### config.mk
export PLATFORM = ihp-sg13g2
export DESIGN_NAME = nes_controller_mux
export DESIGN_NICKNAME = d
export VERILOG_FILES = /design/src/rtl/nes_controller_mux.sv
export SDC_FILE = /design/constraint.sdc
export NUM_CORES = 1
export LEC_CHECK = 0
export BUFFER_PORTS_ARGS = -buffer_cell sg13g2_buf_1
export CORE_ASPECT_RATIO = 0.8
export CORE_MARGIN = 24
export CORE_UTILIZATION = 55
export CTS_CLUSTER_SIZE = 8
export DETAILED_ROUTE_END_ITERATION = 6
export PLACE_DENSITY = 0.89
export SLEW_MARGIN = 20
export SYNTH_ARGS = -nofsm -noshare
export SYNTH_HDL_FRONTEND = slang
export SYNTH_SLANG_ARGS = --single-unit
### constraint.sdc
create_clock -name clk_i -period 1.2 [get_ports clk_i]
set_clock_uncertainty 0.15 [all_clocks]
set_input_delay 0.06 -clock clk_i [delete_from_list [all_inputs] [get_ports clk_i]]
set_output_delay 0.06 -clock clk_i [all_outputs]
set_load 0.02 [all_outputs]
### src/rtl/nes_controller_mux.sv
// Multi-channel NES/SNES controller shift-register emulator.
// The host latch and per-port host clocks are asynchronous pins. They are
// synchronised, edge-detected and applied to per-channel shift registers on clk_i.
//
// Ports:
//   clk_i          system clock
//   rst_ni         asynchronous active-low reset
//   buttons_ni     active-low buttons; channel c at [c*WIDTH +: WIDTH], MSB shifted out first
//   latch_i        host latch (asynchronous), shared by all channels
//   pclk_i         host shift clocks (asynchronous), one per channel
//   serial_no      active-low serial data per channel, straight from the shift register MSB
//   done_o         high once WIDTH shifts have occurred since the last latch
//   latch_pulse_o  one-cycle pulse per synchronised rising edge of latch_i
module nes_controller_mux #(
    parameter int unsigned WIDTH       = 8,
    parameter int unsigned CHANNELS    = 2,
    parameter int unsigned SYNC_STAGES = 2,
    parameter logic        FILL_BIT    = 1'b0,
    parameter logic        CLK_IDLE    = 1'b1
) (
    input  logic                         clk_i,
    input  logic                         rst_ni,
    input  logic [CHANNELS*WIDTH-1:0]    buttons_ni,
    input  logic                         latch_i,
    input  logic [CHANNELS-1:0]          pclk_i,
    output logic [CHANNELS-1:0]          serial_no,
    output logic [CHANNELS-1:0]          done_o,
    output logic                         latch_pulse_o
);

    localparam int unsigned    CNT_W   = $clog2(WIDTH + 1);
    localparam logic [CNT_W-1:0] CNT_MAX = CNT_W'(WIDTH);

    logic [SYNC_STAGES-1:0] lat_sync_q;
    logic                   lat_d_q;
    logic                   lat_s;

    assign lat_s = lat_sync_q[SYNC_STAGES-1];

    // Latch synchroniser, edge-detect delay flop and registered latch pulse.
    always_ff @(posedge clk_i or negedge rst_ni) begin
        if (!rst_ni) begin
            lat_sync_q    <= '0;
            lat_d_q       <= 1'b0;
            latch_pulse_o <= 1'b0;
        end else begin
            lat_sync_q    <= {lat_sync_q[SYNC_STAGES-2:0], latch_i};
            lat_d_q       <= lat_s;
            latch_pulse_o <= lat_s & ~lat_d_q;
        end
    end

    for (genvar c = 0; c < int'(CHANNELS); c++) begin : g_ch
        logic [SYNC_STAGES-1:0] pclk_sync_q;
        logic                   pclk_d_q;
        logic [WIDTH-1:0]       sreg_q;
        logic [CNT_W-1:0]       cnt_q;
        logic                   done_q;
        logic                   shift_c;

        // Latch level has priority: a pclk edge coinciding with lat_s is dropped.
        assign shift_c = ~lat_s & pclk_sync_q[SYNC_STAGES-1] & ~pclk_d_q;

        // Per-channel pclk synchroniser, shift register and saturating bit counter.
        always_ff @(posedge clk_i or negedge rst_ni) begin
            if (!rst_ni) begin
                pclk_sync_q <= {SYNC_STAGES{CLK_IDLE}};
                pclk_d_q    <= CLK_IDLE;
                sreg_q      <= '1;
                cnt_q       <= '0;
                done_q      <= 1'b0;
            end else begin
                pclk_sync_q <= {pclk_sync_q[SYNC_STAGES-2:0], pclk_i[c]};
                pclk_d_q    <= pclk_sync_q[SYNC_STAGES-1];
                if (lat_s) begin
                    sreg_q <= buttons_ni[c*WIDTH +: WIDTH];
                    cnt_q  <= '0;
                    done_q <= 1'b0;
                end else if (shift_c) begin
                    sreg_q <= {sreg_q[WIDTH-2:0], FILL_BIT};
                    // done tracks the counter's next value so it reads cnt_q == WIDTH
                    if (cnt_q != CNT_MAX) begin
                        cnt_q  <= cnt_q + CNT_W'(1);
                        done_q <= (cnt_q == CNT_MAX - CNT_W'(1));
                    end
                end
            end
        end

        assign serial_no[c] = sreg_q[WIDTH-1];
        assign done_o[c]    = done_q;
    end

endmodule

==> results of run 1 <==
## placed cells by master, fill, tap and decap left out, types with 6 or more instances in the layout
cell type      synthesis  routed
dlygate4sd3_1          0      20
mux2_1                12      12
buf_1                  9      37
inv_1                  4       8
buf_4                  1      10
nand2_1                6       6
dfrbpq_1              36      36
a21oi_1               20      20
nor2_1                22      22
## synthesized netlist by cell type (all sizes together) (3+ instances only)
| master | count | area, um^2 |
|---|---|---|
| buf | 11 | 88.9 |
| nor2 | 22 | 160 |
| o21ai | 4 | 36.3 |
| dfrbpq | 36 | 1760 |
| nand2 | 6 | 43.5 |
| nand2b | 4 | 36.3 |
| xor2 | 4 | 58.1 |
| nor2b | 3 | 34.5 |
| inv | 4 | 21.8 |
| a21oi | 20 | 181 |
| mux2 | 14 | 258 |
## power groups by stage
stage | clock network (mW) | registers, mW | logic (mW)
2_1_floorplan | 0 | 1.71 | 0.0988
3_3_place_gp | 0 | 1.71 | 0.143
3_5_place_dp | 0 | 1.72 | 0.152
4_1_cts | 0.569 | 1.70 | 0.191
5_1_grt | 0.625 | 1.70 | 0.215
6_report | 0.559 | 1.70 | 0.195
## routing by layer
layer / global-route usage, % / vias to the layer above / share of wire [%] / wire length [um]
Metal1: - / 610 / - / -
Metal2: 14.1 / 528 / 54 / 2660
Metal3: 7.50 / 45 / 41 / 2040
Metal4: 0.132 / 0 / 5.0 / 247
Metal5: 0 / - / 0 / 0
## path summary, 6_finish.rpt
kind,start,endpoint,cells after the start
min reg2reg,lat_sync_q[0],lat_sync_q[1],0
max reg2reg,g_ch[1].pclk_sync_q[1],g_ch[1].sreg_q[5],5
min,lat_sync_q[0],lat_sync_q[1],0
max,g_ch[1].pclk_sync_q[1],g_ch[1].sreg_q[5],5
max in group asynchronous,rst_ni,g_ch[1].sreg_q[7],3
min in group asynchronous,rst_ni,g_ch[1].sreg_q[4],2
## logic make-up (layout without fill, tap and decap cells)
group / count (synthesis) / in the layout
AOI/OAI and AO/OA: 26 / 26
xor gates and xnor gates: 4 / 4
buffers and inverters: 15 / 76
DFF: 36 / 36
muxes: 14 / 14
and+or+nand+nor: 43 / 43
## final cells by class
class                   count  area share [%]
flip-flops and latches     36            50.9
repair buffers             59            17.9
clock buffers               9            3.77
clock inverters             4           0.629
inverters                   4           0.629
multi-input cells          87            26.2
## flip-flops by register name (all words and copies together), names as in the netlist
signal,count
g_ch.cnt_q,8
g_ch.done_q,2
g_ch.pclk_d_q,2
g_ch.pclk_sync_q,4
g_ch.sreg_q,16
lat_d_q,1
lat_sync_q,2
latch_pulse_o,1
## through the flow
| step | hold WS, ns | setup WS [ns] | std cells |
|---|---|---|---|
| 6_report | 0.0468 | 0.137 | 199 |
| 5_1_grt | 0.0560 | 0.0742 | 199 |
| 4_1_cts | 0.00752 | 0.155 | 198 |
| 3_5_place_dp | -0.00609 | 0.174 | 166 |
| 3_3_place_gp | -0.00491 | 0.225 | 166 |
| 2_1_floorplan | -0.0578 | 0.279 | 138 |
==> impl_metrics.py, run 1 <==
metrics = {
    "power_and_ir_drop": {
        "pwr-share-comb_pct": 7.9,
        "power.density_mw_per_mm2": 709,
        "seqPwrFrac_pct": 69.3,
        "p_int_mw": 2.06,
        "ir_drop_v": 0.00377,
        "power_mw": 2.45,
        "leakagePower_nw": 111,
        "switchingPower_uw": 389,
        "switching_share_pct": 15.9,
        "power_frac_clock_pct": 22.8,
    },
    "detailed_routing": {
        "wl_um": 4940,
        "dr.pass1.iters": 4,
        "routed_via_density": 5.94,
        "drt_drc_violations_left": 0,
        "drt_iter0_drc": 72,
        "postRouteAntennaNets": 0,
        "routedWlPerCell_um": 24.8,
        "vias": 1183,
    },
    "clock_tree": {
        "ctsHoldBuffers": 19,
        "cts_resized": 0,
        "cts-buffers-inserted": 9,
        "clockRootBuffer": "buf_4",
        "htreeDepth": 3,
        "cts_max_path_buffers": 2,
        "cts_tree": "done",
        "clk_latency_ns": 0.22,
        "clk_pin_slew_ns": 0.04,
        "postCtsSetupBuffers": 0,
        "clock_sinks": 36,
    },
    "logic_synthesis": {
        "avgSynthCellArea_um2": 20.1,
        "synth_xor_area_share_pct": 2.09,
        "synth.area.mux_share_pct": 9.27,
        "ys.flop_type": "dfrbpq_1",
        "syn_nets": 159,
        "synthSimpleGateAreaFrac_pct": 12.6,
        "synth_comb_area_leader": "simple AND/OR/NAND/NOR gates",
        "ys_seq_area_share_pct": 63.4,
        "synth_compound_area_share_pct": 8.61,
        "netlist-cell-type-count": 20,
        "synth_seq_cells": 36,
        "syn_inst": 138,
        "netlist_area_mm2": 0.00278,
        "synth_warnings": 1,
    },
    "place": {
        "dp.final_hpwl_um": 3530,
        "routabilityCongestion": 0.539,
        "portBuffers": 25,
        "dpl_cell_area_mm2": 0.00298,
    },
    "floorplanning": {
        "rows": 16,
        "start_util_pct": 58.0,
        "die_w_um": 127,
        "fp.dieH_um": 112,
        "io_pins": 26,
        "core_mm2": 0.00479,
        "tap_cells": 0,
        "die_area_mm2": 0.0142,
    },
    "worst_setup_path": {
        "crit_buf_inv": 1,
        "cp.required_ns": 1.14,
        "crit_path_max_fanout": 5,
        "end_kind": "flip-flop",
        "cpMaxStageDelayCell": "dfrbpq_1",
        "critPathLaunchType": "flip-flop",
        "critPathTopFamily": "flip-flops",
        "path_cells": "nand2b_1 -> buf_1 -> mux2_1 -> nor2_1 -> a21oi_1",
        "arrival_ns": 1.00,
        "reg2reg_slack_ns": 0.14,
        "path_class": "reg -> reg",
        "slowest_delay_ns": 0.22,
    },
    "timing": {
        "slew_violations": 0,
        "tightest_slew_ns": 0.236,
        "fin_crit_sh_pct": 88.6,
        "rsz0062_at_grt": "no",
        "fin_crit_ns": 1.06,
        "tns_ns": 0,
        "setup_viol": 0,
        "slew_headroom_pct": 90.6,
        "hold_violations": 0,
        "max_freq_mhz": 940,
        "drv_fanout": 0,
    },
    "finish": {
        "multi_input_area_um2": 905,
        "area_growth_pct": 24.5,
        "antenna_cells": 0,
        "final_util_pct": 72.3,
        "nFillCells": 193,
        "regArea_mm2": 0.00176,
        "nNetsFinal": 218,
        "drive_above_1_share_pct": 7.54,
        "final_area_mm2": 0.00346,
    },
    "worst_hold_path": {
        "hold_path.class": "reg -> reg",
    },
    "global_routing": {
        "grt-ovfl-total": 0,
        "antenna_found_initial": 0,
        "grt_pass1_vias": 1197,
        "grt_pass1_wl_um": 7980,
        "grt_max_degree": 9,
        "grtUsageTotal_pct": 5.25,
    },
    "outcome": {
        "status": "completed",
    },
    "run": {
        "drv_cap": 0,
    },
}
(Power assumes the default switching activity.)
==> run 2: changes to the inputs <==
CELL_PAD_IN_SITES_DETAIL_PLACEMENT = 1   (was default)
CELL_PAD_IN_SITES_GLOBAL_PLACEMENT = 2   (was default)
CORE_UTILIZATION = 38   (was 55)
PLACE_DENSITY = 0.88   (was 0.89)
clock period = 1 ns   (was 1.2 ns; I/O delays follow)
==> run 2 against run 1 <==
Effect of this change: the run now ends with setup timing unresolved; fmax grew 3.4%; combinational power grew 38%; sequential share of layout area shrank 2.8 points; sequential power grew 20%; register-to-register slack lost 0.17 ns; die area grew 26%; utilization shrank 19 points; first-iteration DRC count shrank 53%; sequential cell count is the same; critical endpoint is now g_ch[1].done_q; largest cell class unchanged.
==> impl_metrics.py, run 2 (synthesis results as in run 1) <==
metrics = {
    "worst_setup_path": {
        "critPathLaunchType": "flip-flop",
        "crit_path_max_fanout": 3,
        "path_class": "reg -> reg",
        "cp.required_ns": 0.95,
        "arrival_ns": 0.98,
        "reg2reg_slack_ns": -0.03,
        "end_kind": "flip-flop",
    },
    "floorplanning": {
        "io_pins": 26,
        "die_w_um": 144,
        "core_mm2": 0.00686,
        "rows": 19,
        "start_util_pct": 40.5,
        "fp.dieH_um": 125,
        "die_area_mm2": 0.0179,
        "tap_cells": 0,
    },
    "timing": {
        "drv_fanout": 0,
        "setup_slack_ns": -0.0287,
        "fin_crit_ns": 1.03,
        "tightest_slew_ns": 0.251,
        "slew_violations": 0,
        "rsz0062_at_grt": "yes",
        "hold_violations": 0,
        "slew_headroom_pct": 90.0,
        "fin_crit_sh_pct": 103,
        "tns_ns": -0.0613,
        "max_freq_mhz": 972,
        "setup_viol": 4,
    },
    "power_and_ir_drop": {
        "power_frac_clock_pct": 22.5,
        "power_mw": 2.99,
        "power.density_mw_per_mm2": 814,
        "leakagePower_nw": 207,
        "pwr-share-comb_pct": 9.0,
        "seqPwrFrac_pct": 68.4,
        "ir_drop_v": 0.00757,
        "p_int_mw": 2.51,
        "switching_share_pct": 16.1,
        "switchingPower_uw": 480,
    },
    "finish": {
        "final_cell_mix": "buf_1 (36), dfrbpq_1 (34), nor2_1 (19), dlygate4sd3_1 (19), a21oi_1 (17)",
        "drive_above_1_share_pct": 17.2,
        "multi_input_area_um2": 938,
        "nFillCells": 435,
        "regArea_mm2": 0.00177,
        "final_util_pct": 53.5,
        "top_regs": "g_ch.sreg_q x16, g_ch.cnt_q x8, g_ch.pclk_sync_q x4",
        "antenna_cells": 0,
        "largest-register": "g_ch.sreg_q",
        "nNetsFinal": 228,
        "final_area_mm2": 0.00367,
        "area_growth_pct": 32.0,
        "layout_commonest_cell": "buf_1",
        "largest_reg_flops": 16,
    },
    "worst_hold_path": {
        "hold_path.class": "in -> async",
    },
    "clock_tree": {
        "cts_tree": "done",
        "cts-buffers-inserted": 9,
        "clock_sinks": 36,
        "clk_pin_slew_ns": 0.04,
        "cts_max_path_buffers": 2,
        "clockRootBuffer": "buf_4",
        "htreeDepth": 3,
        "clk_latency_ns": 0.23,
    },
    "global_routing": {
        "grt_max_degree": 9,
        "antenna_found_initial": 0,
        "grt_pass1_vias": 1247,
        "grt-ovfl-total": 0,
        "grt_pass1_wl_um": 8620,
        "grtUsageTotal_pct": 4.57,
    },
    "place": {
        "portBuffers": 25,
        "dpl_cell_area_mm2": 0.00309,
        "routabilityCongestion": 0.481,
        "dp.final_hpwl_um": 3930,
        "dpl_worst_slack_ns": -0.0658,
    },
    "detailed_routing": {
        "wl_metal2_um": 3430,
        "postRouteAntennaNets": 0,
        "routed_via_density": 5.66,
        "metal4_length_um": 185,
        "wl_um": 5690,
        "wl_metal3_um": 2070,
        "vias": 1182,
        "dr.max_layer_used": "Metal4",
        "drt_drc_violations_left": 0,
        "routedWlPerCell_um": 27.2,
        "dr.pass1.iters": 4,
        "drt_iter0_drc": 34,
    },
    "run": {
        "drv_cap": 0,
    },
    "outcome": {
        "status": "finished, violations left",
        "violations": "setup timing",
    },
}
## run 2: changes by cell type in the layout (fill, tap and decap cells not counted), sizes merged
| cell | delta |
|---|---|
| dlygate4sd3 | -1 |
| buf | +11 |
## run 2: repair_timing
| action | 4_1_cts | 5_1_grt |
|---|---|---|
| setup buffers | 3 | 5 |
| pin swaps | 3 | 4 |
| resized for setup | 1 | 13 |
| hold buffers | 19 | 0 |
| endpoints found under the setup margin | 2 | 14 |
| endpoints found under the hold margin | 19 | 0 |
## run 2: area by class of cell
class	count	share of cell area [%]
timing repair buffer	69	21.6
clock inverter	4	0.593
multi-input combinational	87	25.6
clock buffer	9	3.56
inverter	4	0.593
sequential	36	48.1
## run 2: critical path, stage by stage (launching register included)
cell,delay [ns]
dfrbpq_2,0.19
buf_2,0.08
nor2b_2,0.07
nand4_1,0.14
or2_1,0.18
a21oi_2,0.09
## run 2: worst paths after layout
check / startpoint / to / depth (start not counted)
min reg2reg: lat_sync_q[0] / lat_sync_q[1] / 0
max: g_ch[1].pclk_sync_q[1] / g_ch[1].done_q / 5
min in group clk_i: lat_sync_q[0] / lat_sync_q[1] / 0
min: rst_ni / g_ch[1].pclk_sync_q[0] / 1
max in group asynchronous: rst_ni / g_ch[1].sreg_q[5] / 2
max reg2reg: g_ch[1].pclk_sync_q[1] / g_ch[1].done_q / 5
## run 2: metrics by stage
step	instances	hold slack [ns]
final	209	0.0506
after global routing	209	0.0529
after CTS	204	0.0532
after detailed placement	169	-0.0134
after global placement	169	-0.0136
after floorplan	138	-0.0678
## run 2: power groups by stage
| stage | registers, mW | clock network, mW | logic (mW) |
|---|---|---|---|
| 2_1_floorplan | 2.05 | 0 | 0.119 |
| 3_3_place_gp | 2.06 | 0 | 0.195 |
| 3_5_place_dp | 2.06 | 0 | 0.206 |
| 4_1_cts | 2.04 | 0.698 | 0.255 |
| 5_1_grt | 2.05 | 0.765 | 0.297 |
| 6_report | 2.04 | 0.673 | 0.270 |
## run 2: layer usage
layer | GRT usage [%] | up-vias
Metal4 | 0 | 0
Metal3 | 6.19 | 24
Metal5 | 0 | -
Metal2 | 12.8 | 528
Metal1 | - | 630
